--- config.mk ---
export PLATFORM = ihp-sg13g2
export DESIGN_NAME = seq_match_logger
export DESIGN_NICKNAME = d
export VERILOG_FILES = /design/src/rtl/seq_match_logger.sv
export SDC_FILE = /design/constraint.sdc
export NUM_CORES = 1
export LEC_CHECK = 0
export ABC_AREA = 1
export BUFFER_PORTS_ARGS = -buffer_cell sg13g2_buf_4
export CAP_MARGIN = 10
export CELL_PAD_IN_SITES_DETAIL_PLACEMENT = 1
export CELL_PAD_IN_SITES_GLOBAL_PLACEMENT = 2
export CORE_UTILIZATION = 40
export CTS_CLUSTER_DIAMETER = 50
export DETAILED_ROUTE_END_ITERATION = 6
export GPL_TIMING_DRIVEN = 0
export PLACE_DENSITY_LB_ADDON = 0.1
export SKIP_LAST_GASP = 1
export SYNTH_ARGS = -nofsm -noshare
export SYNTH_HDL_FRONTEND = slang
export SYNTH_SLANG_ARGS = --single-unit
--- constraint.sdc ---
create_clock -name clk -period 2.7 [get_ports clk]
set_clock_uncertainty 0.15 [all_clocks]
set_input_delay 0.405 -clock clk [delete_from_list [all_inputs] [get_ports clk]]
set_output_delay 0.405 -clock clk [all_outputs]
set_load 0.01 [all_outputs]
--- src/rtl/seq_match_logger.sv ---
// Capture-window logger for the serial "101" detector: counts match pulses
// during a WINDOW-cycle run and queues the bit position of each one.
module seq_match_logger #(
  parameter int WINDOW = 64,
  parameter int POS_W  = 16,
  parameter int CNT_W  = 8,
  parameter int DEPTH  = 4
) (
  input  logic                     clk,
  input  logic                     rst,
  input  logic                     clear,
  input  logic                     start,
  input  logic                     match,
  output logic                     busy,
  output logic                     done,
  output logic [CNT_W-1:0]         count,
  output logic                     overflow,
  output logic                     ev_valid,
  output logic [POS_W-1:0]         ev_pos,
  input  logic                     ev_ready,
  output logic [$clog2(DEPTH):0]   level
);

  // state  | meaning
  // IDLE   | no window open, waiting for start
  // RUN    | window open, pos advancing, matches captured
  // DONE   | window closed, results held, waiting for start
  typedef enum logic [1:0] {
    S_IDLE,
    S_RUN,
    S_DONE
  } state_t;

  localparam int AW = $clog2(DEPTH);

  state_t           state;
  state_t           state_nx;
  logic             start_acc;
  logic [POS_W-1:0] pos;
  logic             last;
  logic             capture;
  logic             full;
  logic             pop;
  logic             push_ok;
  logic [AW:0]      wr_ptr;
  logic [AW:0]      rd_ptr;
  logic [POS_W-1:0] mem [DEPTH];

  assign last = (pos == POS_W'(WINDOW - 1));

  always_ff @(posedge clk or posedge rst) begin
    if (rst) state <= S_IDLE;
    else     state <= state_nx;
  end

  always_comb begin
    state_nx  = state;
    start_acc = 1'b0;
    if (clear) begin
      state_nx = S_IDLE;
    end else begin
      case (state)
        S_IDLE: if (start) begin
          state_nx  = S_RUN;
          start_acc = 1'b1;
        end
        S_RUN:  if (last) state_nx = S_DONE;
        S_DONE: if (start) begin
          state_nx  = S_RUN;
          start_acc = 1'b1;
        end
        default: state_nx = S_IDLE;
      endcase
    end
  end

  assign busy = (state == S_RUN);
  assign done = (state == S_DONE);

  // Pointers carry one extra wrap bit so full and empty are distinguishable.
  assign level    = wr_ptr - rd_ptr;
  assign ev_valid = (level != '0);
  assign full     = (level == (AW + 1)'(DEPTH));
  assign ev_pos   = mem[rd_ptr[AW-1:0]];

  assign capture = busy && match && !clear;
  assign pop     = ev_valid && ev_ready;
  assign push_ok = capture && (!full || pop);

  always_ff @(posedge clk or posedge rst) begin
    if (rst) begin
      pos      <= '0;
      count    <= '0;
      overflow <= 1'b0;
      wr_ptr   <= '0;
      rd_ptr   <= '0;
      for (int i = 0; i < DEPTH; i++) mem[i] <= '0;
    end else if (clear || start_acc) begin
      pos      <= '0;
      count    <= '0;
      overflow <= 1'b0;
      wr_ptr   <= '0;
      rd_ptr   <= '0;
    end else begin
      if (busy && !last) pos <= pos + POS_W'(1);
      if (capture) begin
        if (count != '1) count <= count + CNT_W'(1);
        if (push_ok) begin
          mem[wr_ptr[AW-1:0]] <= pos;
          wr_ptr              <= wr_ptr + (AW + 1)'(1);
        end else begin
          overflow <= 1'b1;
        end
      end
      if (pop) rd_ptr <= rd_ptr + (AW + 1)'(1);
    end
  end

endmodule

# Yosys cells after proc, flatten, opt, wreduce, memory -nomap -nowiden
# Index checks and enable logic that the tools add are counted.
dict set report classes {
  addsub 5
  order_cmp 3
  n_eq_ne 8
  muxes 26
  bitwise_logic 3
  reduce_logical 24
}
# operator count
set ops {}
lappend ops {{$mux W16} 5}
lappend ops {{$bwmux W64} 1}
lappend ops {{$bmux W16 S2} 1}
lappend ops {{$demux W16 S2} 1}
lappend ops {{$mux W8} 3}
lappend ops {{$add A16 B1 Y16 const B} 1}
lappend ops {{$eq A16 B6 Y1 const B} 1}
lappend ops {{$mux W3} 5}
lappend ops {{$reduce_bool A2 Y1} 5}
lappend ops {{$add A8 B1 Y8 const B} 1}
lappend ops {{$ne A8 B8 Y1 const B} 1}
lappend ops {{$reduce_and A2 Y1} 4}
lappend ops {{$add A3 B1 Y3 const B} 2}
lappend ops {{$ge A3 B3 Y1 const B} 2}
lappend ops {{$logic_and A1 B1 Y1} 6}
lappend ops {{$mux W1} 6}
lappend ops {{$mux W2} 3}
lappend ops {{$not A2 Y3} 2}
lappend ops {{$pmux W2 S2} 1}
lappend ops {{$eq A3 B3 Y1 const B} 1}
lappend ops {{$logic_not A1 Y1} 3}
lappend ops {{$lt A3 B1 Y1 const B} 1}
lappend ops {{$ne A3 B1 Y1 const B} 1}
lappend ops {{$ne A3 B2 Y1 const B} 1}
lappend ops {{10 further kinds} 11}
dict set report word_totals {
  regBits 97
  in_bits 6
  output_inout_bits 31
  word_cells 79
}

# Logic depth before layout (Yosys ltp)
dict set report logic_depth {
  depth_word 8
  ltp_mapped 13
  mapped_depth_nobuf 11
}

# Worst setup path after synthesis
# No wires, ideal clock.
dict set report synth_timing {
  kind {flip-flop to output port}
  start {register rd_ptr[0]}
  end {output ev_pos[10]}
  arrival_time_ns 0.890
  required_ns 2.145
  slack_ns 1.255
  path_stages_with_launch 7
  n_path_buf 2
  cell_sequence {dfrbpq_1 buf_1 nand2_1 inv_1 buf_1 a22oi_1 o21ai_1}
}
dict set report synth_between {
  elab_chain_cells 4
}
# item line_no
set synth_lines {}
lappend synth_lines {{start: declaration} 46} ;# logic [AW:0] rd_ptr;
lappend synth_lines {{start signal: assignment} 115} ;# if (pop) rd_ptr <= rd_ptr + (AW + 1)'(1);
lappend synth_lines {{$not A2 Y3 (not written as such)} 84} ;# assign ev_pos = mem[rd_ptr[AW-1:0]];
lappend synth_lines {{$bmux W16 S2} 84}
lappend synth_lines {{$mux W16 (not written as such) (2 in a row)} 84}
lappend synth_lines {{end: declaration} 19} ;# output logic [POS_W-1:0] ev_pos,
# No other way between the ends. The select of a mux whose other input is x is not followed.

# Worst setup path in the final report
dict set report layout_timing {
  start {register rd_ptr[0]}
  end {output ev_pos[5]}
}
# Same word-level chain as after synthesis.

==> impl_metrics.toml <==
[route]
vias = 4240
wl_metal4_um = 160
route.metal3.wl_um = 9400
drtIter0Drc = 120
drt-metal2-wl_um = 10800
routedWlPerCell_um = 29.1
final_antenna_net_count = 0
drt-total-wl_um = 20400
drt-pass1-iter-count = 5
via_per_inst = 6.06
drc = 0

[status]
violations = "max-fanout violations"
run_status = "finished with violations"

[cts]
cts_buffers = 17
cts-hold-fix-buffers = 0
cts.sink_count = 97
clk_latency_ns = 0.30
clk_pin_slew_ns = 0.03
post_cts_resized = 0
cts_setup_buffers = 0
clockBufferDepth = 2
clockRootBuffer = "buf_8"
cts_tree = "done"
h-tree-depth = 4

[setup_path]
crit_path_start_kind = "flop"
timing.critical_path.fanout_max = 8
cp-startpoint = "rd_ptr[0]"
crit_type = "flop to output port"
required_ns = 2.14
cp-end-kind = "output port"
reg2reg_from = "rd_ptr[0]"
cp.arrival_ns = 1.91
regToRegSetupSlack_ns = 0.53

[grt]
grt_usage = 0.0850
grt_max_degree = 17
grt_use_metal4 = 0
overflow = 0
grt_pass1_vias = 4689
antenna_found_initial = 0
grt.metal3_usage = 0.139
gr-max-usage-layer = "Metal2"
use_metal2 = 0.207
grt_pass1_wl_um = 32200

[sta]
post-route-min-period_ns = 2.47
period_share = 0.914
drv_slew = 0
relSlewSlack = 0.814
finalHoldViolCount = 0
setup_viol = 0
whs_ns = 0.125
worst-slew-pin-transition_ns = 0.465
max_freq_mhz = 405
drv_fanout = 1
setup-tns-final_ns = 0
rsz0062_at_grt = "no"

[synth]
ys_top_cells_by_area = "dfrbpq_1 53%, nand2_1 10%, o21ai_1 5.4%"
avgSynthCellArea_sq_um = 15.2
ys_types = 26
synth_area_sq_mm = 0.00899
synth_top_flop_cell = "dfrbpq_1"
synthMuxAreaShare = 0.00202
yosysSeqAreaShare = 0.528
synth_compound_area_frac = 0.0970
synth-seq-cells = 97
synthXorXnorAreaFrac = 0.0113
yosysTopAreaCell = "dfrbpq_1"
synth-simple-area-share = 0.287
yosysWarnings = 1
yosysTopAreaCellShare = 0.528
yosysMostFrequentCell = "nand2_1"
synthTopCellsByCount = "124 x nand2_1, 97 x dfrbpq_1, 54 x o21ai_1, 53 x nand3_1, 52 x nor2_1"
synth_fp_nets = 596
syn-instance-count = 590
synth_comb_area_leader = "simple AND/OR/NAND/NOR gates"

[floorplanning]
dieHeight_um = 185
ios = 37
die_w_um = 185
coreArea_sq_mm = 0.0220
dieArea_sq_mm = 0.0342
taps = 0
rows = 39
initial_utilization = 0.409

[placed_design]
gp_congestion = 0.494
port-buffer-count = 36
dpl.hpwl_um = 15600
dp_cells = 668

[worst_hold_path]
worstHoldStart = "clear"
hp-class = "primary input to flop"

[power]
p_leak_nw = 708
power_density_mw_per_mm2 = 332
vdd_drop_max_v = 0.0110

[finish]
finalNonFillerCells = 700
diodes = 0
finish.utilization = 0.484
area_growth_pct = 18.5
layout-drive-gt1-share = 0.181
nets = 693

[job]
maxCapViolations = 0
## stage by stage
step | area (sq um) | worst slack (ns) | power, mW
floorplan | 8990 | 0.266 | 2.10
global placement | 9510 | -0.568 | 2.19
detailed placement | 9820 | 0.474 | 2.20
CTS | 10700 | 0.138 | 3.57
global route | 10700 | 0.136 | 3.64
finish | 10700 | 0.232 | 3.54
## layer usage
| metal | vias up | share of wire |
|---|---|---|
| Metal1 | 2205 | - |
| Metal2 | 2008 | 0.53 |
| Metal3 | 27 | 0.46 |
| Metal4 | 0 | 0.0079 |
| Metal5 | - | 0 |
## path summary, 6_finish.rpt
path | to | depth (start not counted)
worst min-delay path | state[0] | 2
max in group asynchronous | pos[13] | 5
worst max register to register | mem[53] | 14
min in group asynchronous | mem[60] | 4
worst min register to register | mem[61] | 2
worst max-delay path | ev_pos[5] | 9
## final cells by class
cell class	instances	area, sq um
Inverter	46	265
Clock inverter	15	81.6
Sequential cell	97	4750
Multi-Input combinational cell	408	3570
Clock buffer	17	749
Timing Repair Buffer	78	829
Fill cell	1511	11400
Buffer	39	406
## critical path, stage by stage, from the launching register on
cell      delay (ns)
dfrbpq_1        0.21
buf_1           0.15
buf_2           0.18
nand2_1         0.15
inv_1           0.18
buf_1           0.16
buf_1           0.22
a22oi_1         0.12
o21ai_1         0.10
buf_4           0.14
## power breakdown
group / switching [mW] / internal (mW)
sequential: 0.00946 / 1.97
clock: 0.461 / 0.904
combinational: 0.125 / 0.0748
## cell families after synthesis
family,Yosys count
simple gates,307
mux,1
buf+inv,85
flops,97
compound gates,93
xor+xnor,7
## cells in the final DEF, fill, tap and decap left out, drive strengths merged
cell type,instances
a21oi,23
a22oi,16
and2,1
buf,134
dfrbpq,97
inv,61
mux2,1
nand2,162
nand2b,2
nand3,53
nand4,6
nor2,58
nor2b,10
nor3,15
o21ai,54
xnor2,3
xor2,4
## flip-flops by register name, indices dropped and copies added (netlist names)
name and flops:
mem 64, pos 16, count 8, rd_ptr 3
wr_ptr 3, state 2, overflow 1
Note: power is estimated with default switching activity, not from simulation.
